## src/rtl/four_digit_driver_pkg.sv

```systemverilog
// Shared constants for the four-digit scrolling hex display.
// These are the segment patterns, the message ROM and the anode select patterns.
package four_digit_driver_pkg;

   // Active-low segments, bit 6 = a ... bit 0 = g.
   localparam logic [6:0] SEG_TBL [16] = '{
      7'b0000001, 7'b1001111, 7'b0010010, 7'b0000110,
      7'b1001100, 7'b0100100, 7'b0100000, 7'b0001111,
      7'b0000000, 7'b0000100, 7'b0001000, 7'b1100000,
      7'b0110001, 7'b1000010, 7'b0110000, 7'b0111000
   };

   localparam logic [6:0] SEG_OFF = 7'b1111111;

   localparam logic [3:0] MSG_ROM [16] = '{
      4'h0, 4'h1, 4'h2, 4'h3, 4'h4, 4'h5, 4'h6, 4'h7,
      4'h8, 4'h9, 4'hA, 4'hB, 4'hC, 4'hD, 4'hE, 4'hF
   };

   // Anode vectors ordered {an3, an2, an1, an0}; sel 0 is the leftmost digit.
   localparam logic [3:0] AN_SEL [4] = '{4'b0111, 4'b1011, 4'b1101, 4'b1110};
   localparam logic [3:0] AN_OFF     = 4'b1111;

endpackage

```

## src/rtl/four_digit_driver_seg7_decoder.sv

```systemverilog
// Combinational hex-to-seven-segment decoder with active-low outputs in abcdefg order.
module seg7_decoder
   import four_digit_driver_pkg::*;
(
   input  logic [3:0] chr_i,
   output logic [6:0] seg_o
);
   assign seg_o = SEG_TBL[chr_i];
endmodule

```

## src/rtl/four_digit_driver.sv

```systemverilog
// Multiplexed four-digit display that shows a scrolling 16-character hex message.
// Scrolling is present only when FOUR_DIGIT_DRIVER_SCROLL_EN is defined; otherwise the display shows a static "0123".
module four_digit_driver
   import four_digit_driver_pkg::*;
#(
   parameter int REFRESH_DIV   = 16,
   parameter int SCROLL_FRAMES = 8
) (
   input  logic clk,
   input  logic rst,
   output logic an3,
   output logic an2,
   output logic an1,
   output logic an0,
   output logic a,
   output logic b,
   output logic c,
   output logic d,
   output logic e,
   output logic f,
   output logic g,
   output logic dp
);
   localparam int            CW      = (REFRESH_DIV > 1) ? $clog2(REFRESH_DIV) : 1;
   localparam logic [CW-1:0] CNT_MAX = CW'(REFRESH_DIV - 1);

   logic [CW-1:0] cnt_q, cnt_d;
   logic [1:0]    sel_q, sel_d;
   logic          cnt_wrap;
   logic [3:0]    ptr;
   logic [3:0]    chr;
   logic [6:0]    seg;
   logic [3:0]    an_q;
   logic [6:0]    seg_q;
   logic          dp_q;

   always_comb begin
      cnt_wrap = (cnt_q == CNT_MAX);
      cnt_d    = cnt_wrap ? '0 : cnt_q + CW'(1);
      sel_d    = cnt_wrap ? sel_q + 2'd1 : sel_q;
   end

   always_ff @(posedge clk) begin
      if (rst) begin
         cnt_q <= '0;
         sel_q <= 2'd0;
      end else begin
         cnt_q <= cnt_d;
         sel_q <= sel_d;
      end
   end

`ifdef FOUR_DIGIT_DRIVER_SCROLL_EN
   localparam int            FW      = (SCROLL_FRAMES > 1) ? $clog2(SCROLL_FRAMES) : 1;
   localparam logic [FW-1:0] FRM_MAX = FW'(SCROLL_FRAMES - 1);

   logic [FW-1:0] frm_q, frm_d;
   logic [3:0]    ptr_q, ptr_d;

   // A frame ends when the rightmost digit finishes its slot.
   always_comb begin
      frm_d = frm_q;
      ptr_d = ptr_q;
      if (cnt_wrap && (sel_q == 2'd3)) begin
         if (frm_q == FRM_MAX) begin
            frm_d = '0;
            ptr_d = ptr_q + 4'd1;
         end else begin
            frm_d = frm_q + FW'(1);
         end
      end
   end

   always_ff @(posedge clk) begin
      if (rst) begin
         frm_q <= '0;
         ptr_q <= 4'h0;
      end else begin
         frm_q <= frm_d;
         ptr_q <= ptr_d;
      end
   end

   assign ptr = ptr_q;
`else
   assign ptr = 4'h0;
`endif

   // The 4-bit add wraps naturally, so the message reads circularly.
   assign chr = MSG_ROM[ptr + {2'b00, sel_q}];

   seg7_decoder u_dec (
      .chr_i (chr),
      .seg_o (seg)
   );

   // Anodes, segments and dp share one register stage so that they always switch together.
   always_ff @(posedge clk) begin
      if (rst) begin
         an_q  <= AN_OFF;
         seg_q <= SEG_OFF;
         dp_q  <= 1'b1;
      end else begin
         an_q  <= AN_SEL[sel_q];
         seg_q <= seg;
         dp_q  <= ~((sel_q == 2'd3) && (ptr == 4'h0));
      end
   end

   assign {an3, an2, an1, an0}    = an_q;
   assign {a, b, c, d, e, f, g}   = seg_q;
   assign dp                      = dp_q;
endmodule

```

## config.mk

```make
export PLATFORM = ihp-sg13g2
export DESIGN_NAME = four_digit_driver
export DESIGN_NICKNAME = d
export VERILOG_FILES = /design/src/rtl/four_digit_driver_pkg.sv /design/src/rtl/four_digit_driver_seg7_decoder.sv /design/src/rtl/four_digit_driver.sv
export SDC_FILE = /design/constraint.sdc
export NUM_CORES = 1
export LEC_CHECK = 0
export BUFFER_PORTS_ARGS = -buffer_cell sg13g2_buf_1
export CELL_PAD_IN_SITES_DETAIL_PLACEMENT = 1
export CELL_PAD_IN_SITES_GLOBAL_PLACEMENT = 1
export CORE_AREA = 24 24 87 90
export CTS_CLUSTER_SIZE = 7
export DETAILED_ROUTE_END_ITERATION = 8
export DIE_AREA = 0 0 111 114
export GPL_TIMING_DRIVEN = 1
export PLACE_DENSITY_LB_ADDON = 0.1
export SYNTH_ARGS = -nofsm -noshare
export SYNTH_HDL_FRONTEND = slang
export SYNTH_SLANG_ARGS = --single-unit
```

## constraint.sdc

```tcl
create_clock -name clk -period 2.1 [get_ports clk]
set_input_delay 0 -clock clk [delete_from_list [all_inputs] [get_ports clk]]
set_output_delay 0 -clock clk [all_outputs]
set_load 0.02 [all_outputs]
```

==> results of run 1 <==
[registers in the layout, indices dropped and copies added (netlist names)]
register	count
dp	1
sel_q	2
seg_q	6
cnt_q	4
an_q	3
[synth_stat cells]
master,instances
xor2_1,2
nor2_1,7
o21ai_1,1
nand2b_1,1
inv_2,1
xnor2_1,2
dfrbpq_1,16
tiehi,1
a21oi_1,1
nand2_1,6
inv_1,2
nand3_1,1
buf_1,3
nand3b_1,1
nand4_1,1
a21o_1,2
[worst register-to-register path, stage by stage (launching register included)]
cell and delay, ns:
dfrbpq_1 0.24, nand4_1 0.19, nand3b_1 0.14, a21oi_1 0.08
[per-layer routing]
layer | track usage, % | vias to the layer above | wire length [um]
Metal4 | 0 | 0 | 0
Metal5 | 0 | - | 0
Metal2 | 5.59 | 125 | 972
Metal1 | - | 210 | -
Metal3 | 2.84 | 0 | 618
[worst max-delay path by stage]
stage	start	endpoint	slack, ns	depth (start not counted)
after floorplan	cnt_q[0]$_SDFF_PP0_	sel_q[1]$_SDFFE_PP0P_	1.41	3
after global placement	cnt_q[0]$_SDFF_PP0_	sel_q[1]$_SDFFE_PP0P_	1.37	3
after detailed placement	cnt_q[0]$_SDFF_PP0_	sel_q[1]$_SDFFE_PP0P_	1.34	3
after CTS	cnt_q[0]$_SDFF_PP0_	sel_q[1]$_SDFFE_PP0P_	1.32	3
after global routing	cnt_q[0]$_SDFF_PP0_	sel_q[1]$_SDFFE_PP0P_	1.25	3
final	cnt_q[0]$_SDFF_PP0_	sel_q[1]$_SDFFE_PP0P_	1.32	3
[cell usage in the layout (no fill, tap or decap)]
master          n
a21o_1          2
inv_2           1
nand2b_1        1
nand3b_1        1
a21oi_1         1
tiehi          16
xor2_1          2
xnor2_1         2
nand2_1         6
nand4_1         1
nor2_1          7
buf_2           5
buf_1          14
dfrbpq_1       16
dlygate4sd3_1   1
o21ai_1         1
inv_1           2
nand3_1         1
[final cells by class]
type / count / area share, %
Sequential cell: 16 / 59.4
Timing Repair Buffer: 15 / 8.94
Multi-Input combinational cell: 25 / 18.0
Inverter: 3 / 1.38
Tie cell: 16 / 8.80
Clock buffer: 5 / 3.44
[cells by family after synthesis]
family,share of synthesized area (%)
flops,73.3
xor+xnor,5.43
other cells,0.679
buf+inv,3.74
simple gates,12.7
compound gates,4.07
[power breakdown]
group / switching (W) / total [W] / internal (W)
combinational: 0.0000132 / 0.0000206 / 0.00000738
clock: 0.0000661 / 0.000113 / 0.0000471
sequential: 0.00000371 / 0.000411 / 0.000407
[metrics by stage]
step	worst slack (ns)	area, um2
floorplan	1.41	1180
global placement	1.37	1260
detailed placement	1.34	1260
CTS	1.32	1320
global route	1.25	1320
finish	1.32	1320
==> results.py, run 1 <==
metrics = {
    "clocking": {
        "cts_resized": 0,
        "postCtsSetupBuffers": 0,
        "clk-insertion-delay-late_ns": 0.19,
        "cts_hold_buffers": 1,
        "cts_made_buffers": 5,
        "clockRootBuffer": "buf_2",
        "path_clk_slew_ns": 0.06,
        "cts-htree-levels": 2,
        "cts_tree": "done",
        "cts_sinks": 16,
        "cts_buffer_depth": 2,
    },
    "timing": {
        "worst_hold_slack_ns": 0.316,
        "clock_skew_ns": 0.0104,
        "setup_violations": 0,
        "layout_min_cycle_time_ns": 0.779,
        "fin_crit_sh_pct": 37.1,
        "rsz0062_at_grt": "false",
        "maxSlewHeadroom_pct": 93.2,
        "finalSetupTns_ns": 0,
        "fmax_mhz": 1280,
        "finalMaxSlewViolations": 0,
        "hold_viol_final": 0,
        "worstMarginPinSlew_ns": 0.172,
        "drv_fanout": 0,
    },
    "flow_run": {
        "maxCapViolCount": 0,
    },
    "detailed_routing": {
        "drtPass1Iterations": 4,
        "drtIter0Drc": 42,
        "drc_errors": 0,
        "drt_wl_total_mm": 1.59,
        "vias_per_cell": 4.19,
        "wl_per_cell_um": 19.9,
        "vias": 335,
        "drtAntennaViolNets": 0,
    },
    "synth": {
        "synth_area_mm2": 0.00107,
        "syn_inst": 48,
        "avgSynthCellArea_um2": 22.3,
        "ys_ff_latch": 16,
        "synth_top_area_share_pct": 73.3,
        "synth_top_area_cell": "dfrbpq_1",
        "synth.top_cells.by_area": "dfrbpq_1 (73%), nor2_1 (4.8%), nand2_1 (4.1%), xnor2_1 (2.7%), xor2_1 (2.7%)",
        "yosysSeqAreaShare_pct": 73.3,
        "synth_warnings": 1,
        "ys_types": 16,
    },
    "setup_path": {
        "slowest_delay_ns": 0.24,
        "start_kind": "register",
        "crit_family": "simple AND/OR/NAND/NOR gates",
        "required_ns": 2.16,
        "cp_cell_sequence": "nand4_1, nand3b_1, a21oi_1",
        "r2r_slack_ns": 1.32,
        "path_buf_inv": 0,
        "slowest_stage": "dfrbpq_1",
        "cp_max_fo": 5,
        "reg2reg_depth": 3,
        "timing.rr.start": "cnt_q[0]$_SDFF_PP0_",
        "critPathKind": "register to register",
        "cp.arrival_ns": 0.84,
        "reg2reg_to": "sel_q[1]$_SDFFE_PP0P_",
        "endpoint_kind": "register",
    },
    "pwr": {
        "powerDensity_mw_per_mm2": 413,
        "p_total_w": 0.000544,
        "leakagePower_nw": 150,
        "peakVddDrop_v": 0.00141,
    },
    "floorplanning": {
        "rows": 16,
        "taps": 0,
        "core_mm2": 0.00380,
        "fp.dieW_um": 111,
        "initial_core_util_pct": 28.1,
        "dieArea_mm2": 0.0127,
        "num_io_pins": 14,
        "fp.dieH_um": 114,
    },
    "global_route": {
        "global_route.usage.total_pct": 2.01,
        "grt_pass1_vias": 347,
        "grt_pass1_wl_mm": 2.39,
        "grt-ovfl-total": 0,
        "grt_max_degree": 8,
        "grt_antenna_before_repair": 0,
    },
    "layout": {
        "final-seq-area_um2": 784,
        "fill_cells": 286,
        "final_nets": 84,
        "area_growth_pct": 23.4,
        "num_antenna_cells": 0,
        "drive_above_1_share_pct": 7.50,
        "final_util_pct": 34.7,
        "multi_input_area_um2": 238,
        "stdcell_count": 80,
    },
    "hold_path": {
        "holdCritStartpoint": "cnt_q[0]$_SDFF_PP0_",
        "worstHoldPathCells": 1,
        "holdPathEnd": "cnt_q[0]$_SDFF_PP0_",
        "min_path_type": "register to register",
    },
    "status": {
        "status": "completed",
    },
    "place": {
        "port_buffers": 13,
        "gp_congestion": 0.488,
        "hpwl_mm": 1.19,
        "dp_cells": 74,
    },
}
Note: power is estimated with default switching activity, not from simulation.
==> inputs of run 2 (changes only) <==
--- a/config.mk
+++ b/config.mk
@@ -5,6 +5,7 @@
 export SDC_FILE = /design/constraint.sdc
 export NUM_CORES = 1
 export LEC_CHECK = 0
+export ABC_AREA = 1
 export BUFFER_PORTS_ARGS = -buffer_cell sg13g2_buf_1
 export CELL_PAD_IN_SITES_DETAIL_PLACEMENT = 1
 export CELL_PAD_IN_SITES_GLOBAL_PLACEMENT = 1
==> constraint.sdc (replaced) <==
create_clock -name clk -period 0.8 [get_ports clk]
set_input_delay 0 -clock clk [delete_from_list [all_inputs] [get_ports clk]]
set_output_delay 0 -clock clk [all_outputs]
set_load 0.02 [all_outputs]
==> results.py, run 2 <==
metrics = {
    "timing": {
        "maxSlewHeadroom_pct": 94.7,
        "worstMarginPinSlew_ns": 0.134,
        "drv_fanout": 0,
        "layout_min_cycle_time_ns": 0.747,
        "worst_hold_slack_ns": 0.287,
        "finalMaxSlewViolations": 0,
        "hold_viol_final": 0,
        "fmax_mhz": 1340,
        "rsz0062_at_grt": "false",
        "fin_crit_sh_pct": 93.4,
        "clock_skew_ns": 0.00414,
        "setup_violations": 0,
        "finalSetupTns_ns": 0,
    },
    "clocking": {
        "path_clk_slew_ns": 0.05,
        "clockRootBuffer": "buf_2",
        "cts-htree-levels": 2,
        "cts_tree": "done",
        "cts_buffer_depth": 2,
        "cts_sinks": 16,
        "cts_made_buffers": 5,
        "clk-insertion-delay-late_ns": 0.18,
    },
    "layout": {
        "num_antenna_cells": 0,
        "final_util_pct": 35.9,
        "drive_above_1_share_pct": 14.8,
        "largest_register_ff_count": 6,
        "final_cell_mix": "dfrbpq_1 (16), tiehi (16), buf_1 (14), nand2_1 (12)",
        "regMostFlops": "seg_q",
        "final_area_mm2": 0.00137,
        "reg.largest.list": "seg_q x6, cnt_q x4, an_q x3",
        "area_growth_pct": 23.2,
        "final_nets": 92,
    },
    "setup_path": {
        "crit_path_end": "sel_q[1]$_SDFFE_PP0P_",
        "crit_start": "rst",
        "crit_family": "buffers and inverters",
        "slowest_stage": "dlygate4sd3_1",
        "endpoint_kind": "register",
        "reg2reg_to": "sel_q[0]$_SDFFE_PP0P_",
        "timing.rr.start": "cnt_q[0]$_SDFF_PP0_",
        "slowest_delay_ns": 0.36,
        "cp_cell_sequence": "dlygate4sd3_1, buf_1, inv_2, buf_1, nand2_1, nor2b_2",
        "path_buf_inv": 4,
        "critPathKind": "input pin to register",
        "cp.arrival_ns": 0.80,
        "crit_top_cell": "buf_1",
        "start_kind": "input pin",
        "cp_max_fo": 7,
        "crit_cells": 6,
        "reg2reg_depth": 5,
        "required_ns": 0.86,
        "r2r_slack_ns": 0.09,
    },
    "pwr": {
        "leakagePower_nw": 147,
        "powerDensity_mw_per_mm2": 1030,
        "peakVddDrop_v": 0.00507,
    },
    "detailed_routing": {
        "vias": 379,
        "drtIter0Drc": 8,
        "vias_per_cell": 4.31,
        "drt_wl_total_mm": 1.59,
        "wl_per_cell_um": 18.0,
        "drc_errors": 0,
        "drtPass1Iterations": 3,
        "drtAntennaViolNets": 0,
    },
    "floorplanning": {
        "fp.dieH_um": 114,
        "taps": 0,
        "initial_core_util_pct": 29.2,
        "core_mm2": 0.00380,
        "rows": 16,
        "dieArea_mm2": 0.0127,
        "num_io_pins": 14,
        "fp.dieW_um": 111,
    },
    "synth": {
        "yosysSeqAreaShare_pct": 70.7,
        "ys_ff_latch": 16,
        "synth_top_area_cell": "dfrbpq_1",
        "synth_top_area_share_pct": 70.7,
        "synthTopCellsByCount": "dfrbpq_1 (16), nand2_1 (12), inv_1 (5)",
        "avgSynthCellArea_um2": 20.2,
        "synth_flop_cell": "dfrbpq_1",
        "syn_inst": 55,
        "synth.top_cells.by_area": "dfrbpq_1 (71%), nand2_1 (7.9%), nand2_2 (2.9%), nor2_1 (2.6%), inv_1 (2.5%)",
        "ys_types": 15,
        "synth_area_mm2": 0.00111,
        "synth_warnings": 1,
        "synth.most_common_cell": "dfrbpq_1",
    },
    "global_route": {
        "grt_pass1_wl_mm": 2.52,
        "grt_antenna_before_repair": 0,
        "grt-ovfl-total": 0,
        "grt_pass1_vias": 387,
        "global_route.usage.total_pct": 2.03,
        "grt_max_degree": 8,
    },
    "hold_path": {
        "min_path_type": "register to register",
    },
    "place": {
        "gp_congestion": 0.507,
        "hpwl_mm": 1.25,
        "port_buffers": 13,
        "place_area_mm2": 0.00130,
    },
    "flow_run": {
        "maxCapViolCount": 0,
    },
    "status": {
        "status": "completed",
    },
}
[run 2: changes by cell type in the layout (fill, tap and decap cells not counted), moves of 2 or more]
cell	before	now
nand2_1	6	12
inv_1	2	5
nand2_2	0	3
nor2_1	7	4
nor3_1	0	3
a21o_1	2	0
nor2b_2	0	2
xor2_1	2	0
[run 2: final cells by class]
class                   instances  area [um2]
tie cells                      16         116
inverters                       6        34.5
multi-input cells              30         269
repair buffers                 15         118
fillers                       283        2440
clock buffers                   5        45.4
flip-flops and latches         16         784
[run 2: where the power goes]
group / switching, W / total, W / internal, W
sequential: 0.00000609 / 0.00107 / 0.00107
clock: 0.000158 / 0.000282 / 0.000123
combinational: 0.0000389 / 0.0000555 / 0.0000166
[run 2: layer usage]
layer   track usage, %  vias to the layer above  share of wire, %  routed length [um]
Metal1               -                      229                 -                   -
Metal2            5.28                      148                57                 909
Metal3            3.13                        2                42                 673
Metal4               0                        0              0.32                   5
Metal5               0                        -                 0                   0
[run 2: what timing repair did]
action	in CTS	in global routing
setup endpoints to repair	0	0
hold endpoints to repair	1	0
setup buffers	0	0
hold buffers	1	0
gates resized for setup	0	0
[run 2: metrics by stage]
step | cells | worst slack, ns | power (W)
2_1_floorplan | 70 | 0.167 | 0.00112
6_report | 88 | 0.0532 | 0.00141
3_3_place_gp | 82 | 0.107 | 0.00114
3_5_place_dp | 82 | 0.109 | 0.00114
5_1_grt | 88 | 0.00667 | 0.00146
4_1_cts | 88 | 0.0700 | 0.00143
[run 2: how the worst min path moves through the flow]
stage | from | to | depth (start not counted)
final | cnt_q[0]$_SDFF_PP0_ | cnt_q[0]$_SDFF_PP0_ | 1
after global routing | cnt_q[0]$_SDFF_PP0_ | cnt_q[0]$_SDFF_PP0_ | 1
after CTS | cnt_q[0]$_SDFF_PP0_ | cnt_q[0]$_SDFF_PP0_ | 1
after detailed placement | rst | seg_q[5]$_SDFF_PP1_ | 1
after global placement | rst | seg_q[5]$_SDFF_PP1_ | 1
after floorplan | rst | seg_q[5]$_SDFF_PP1_ | 0
[run 2: worst register-to-register path: stages, from the launching register on]
cell	delay, ns
dfrbpq_1	0.21
nand2_2	0.08
nor2_2	0.08
nand2_2	0.09
nand2_2	0.04
nor2b_2	0.09
[run 2: kinds of logic after synthesis]
group	share of synthesized area, %
other	0.655
flip-flops	70.7
buffers and inverters	4.42
AO/OA/AOI/OAI	0.818
AND/OR/NAND/NOR	22.1
XOR/XNOR	1.31
==> inputs of run 3 (changes only) <==
--- a/config.mk
+++ b/config.mk
@@ -6,13 +6,13 @@
 export NUM_CORES = 1
 export LEC_CHECK = 0
 export ABC_AREA = 1
-export BUFFER_PORTS_ARGS = -buffer_cell sg13g2_buf_1
 export CELL_PAD_IN_SITES_DETAIL_PLACEMENT = 1
 export CELL_PAD_IN_SITES_GLOBAL_PLACEMENT = 1
 export CORE_AREA = 24 24 87 90
 export CTS_CLUSTER_SIZE = 7
 export DETAILED_ROUTE_END_ITERATION = 8
 export DIE_AREA = 0 0 111 114
+export DONT_BUFFER_PORTS = 1
 export GPL_TIMING_DRIVEN = 1
 export PLACE_DENSITY_LB_ADDON = 0.1
 export SYNTH_ARGS = -nofsm -noshare
==> results.py, run 3 (same netlist as run 2, synthesis figures left out) <==
metrics = {
    "clocking": {
        "clk-insertion-delay-late_ns": 0.18,
        "path_clk_slew_ns": 0.05,
        "cts_buffer_depth": 2,
        "cts_resized": 0,
        "cts_made_buffers": 5,
        "cts_sinks": 16,
        "cts-htree-levels": 2,
        "clockRootBuffer": "buf_2",
        "cts_tree": "done",
    },
    "layout": {
        "final_util_pct": 33.4,
        "final_nets": 79,
        "final_area_mm2": 0.00127,
        "multi_input_area_um2": 269,
        "reg.largest.list": "seg_q x6, cnt_q x4, an_q x3",
        "largest_register_ff_count": 6,
        "area_growth_pct": 14.7,
        "drive_above_1_share_pct": 17.3,
        "final_cell_mix": "dfrbpq_1 (16), tiehi (16), nand2_1 (12), inv_1 (5), buf_2 (5)",
        "regMostFlops": "seg_q",
        "final-seq-area_um2": 784,
        "num_antenna_cells": 0,
        "fill_cells": 275,
    },
    "setup_path": {
        "critPathKind": "input pin to register",
        "required_ns": 0.86,
        "start_kind": "input pin",
        "cp.arrival_ns": 0.79,
        "path_buf_inv": 3,
        "crit_family": "buffers and inverters",
        "cp_max_fo": 7,
        "r2r_slack_ns": 0.08,
        "cp_cell_sequence": "dlygate4sd3_1, inv_2, buf_1, nand3_1, nand2_1",
        "slowest_stage": "dlygate4sd3_1",
        "slowest_delay_ns": 0.42,
        "endpoint_kind": "register",
    },
    "detailed_routing": {
        "drtPass1Iterations": 2,
        "drtAntennaViolNets": 0,
        "drc_errors": 0,
        "vias": 338,
        "wl_per_cell_um": 19.1,
        "drtIter0Drc": 3,
        "vias_per_cell": 4.51,
        "drt_wl_total_mm": 1.43,
    },
    "floorplanning": {
        "fp.dieW_um": 111,
        "num_io_pins": 14,
        "rows": 16,
        "core_mm2": 0.00380,
        "initial_core_util_pct": 29.2,
        "dieArea_mm2": 0.0127,
        "fp.dieH_um": 114,
        "taps": 0,
    },
    "timing": {
        "setup_violations": 0,
        "layout_min_cycle_time_ns": 0.734,
        "rsz0062_at_grt": "false",
        "fin_crit_sh_pct": 91.7,
        "finalSetupTns_ns": 0,
        "drv_fanout": 0,
        "worstMarginPinSlew_ns": 0.179,
        "hold_viol_final": 0,
        "clock_skew_ns": 0.00647,
        "finalMaxSlewViolations": 0,
        "maxSlewHeadroom_pct": 92.9,
        "worst_hold_slack_ns": 0.284,
        "fmax_mhz": 1360,
    },
    "hold_path": {
        "min_path_type": "register to register",
    },
    "global_route": {
        "global_route.usage.total_pct": 1.86,
        "grt_antenna_before_repair": 0,
        "grt_pass1_vias": 366,
        "grt_pass1_wl_mm": 2.25,
        "grt_max_degree": 8,
        "grt-ovfl-total": 0,
    },
    "pwr": {
        "powerDensity_mw_per_mm2": 1100,
        "peakVddDrop_v": 0.00505,
        "leakagePower_nw": 155,
    },
    "place": {
        "gp_congestion": 0.497,
        "place_area_mm2": 0.00121,
        "port_buffers": 0,
        "hpwl_mm": 1.16,
    },
    "status": {
        "status": "completed",
    },
    "flow_run": {
        "maxCapViolCount": 0,
    },
}
[run 3: final timing paths]
| path | startpoint | end | cells past startpoint |
|---|---|---|---|
| setup / recovery | rst | seg_q[4]$_SDFF_PP1_ | 5 |
| hold / removal | cnt_q[0]$_SDFF_PP0_ | cnt_q[0]$_SDFF_PP0_ | 1 |
| setup reg to reg | cnt_q[0]$_SDFF_PP0_ | sel_q[0]$_SDFFE_PP0P_ | 5 |
| hold reg to reg | cnt_q[0]$_SDFF_PP0_ | cnt_q[0]$_SDFF_PP0_ | 1 |
[run 3: layout make-up]
class,instances,share of cell area [%]
multi-input combinational,30,21.1
sequential,16,61.6
clock buffer,5,3.57
inverter,6,2.71
tie,16,9.13
timing repair buffer,2,1.85
[run 3: report_power, final]
part	switching, W	internal (W)
registers	0.0000182	0.00107
clock network	0.000163	0.000123
logic	0.0000232	0.0000105
[run 3: routing by layer]
layer / up-vias / GRT usage (%) / routed length (um)
Metal1: 202 / - / -
Metal2: 136 / 4.63 / 789
Metal3: 0 / 3.01 / 639
Metal4: 0 / 0 / 0
Metal5: - / 0 / 0
[run 3: per-stage QoR]
| stage | power (W) | instances | setup slack [ns] |
|---|---|---|---|
| floorplan | 0.00112 | 70 | 0.167 |
| finish | 0.00140 | 75 | 0.0662 |
| CTS | 0.00142 | 75 | 0.0577 |
| global route | 0.00146 | 75 | 0.0134 |
| global placement | 0.00113 | 69 | 0.0894 |
| detailed placement | 0.00113 | 69 | 0.0775 |
[run 3: repair_timing]
action / in CTS / in global routing
endpoints found under the setup margin: 0 / 0
hold buffers: 1 / 0
endpoints found under the hold margin: 9 / 0
setup buffers: 0 / 0
[run 3: worst reg2reg max path, stage by stage, from the launching register on]
cell and delay, ns:
dfrbpq_1 0.21, nand2_2 0.08, nor3_1 0.15, nand2_1 0.08, nand2_1 0.06, nor2b_2 0.03
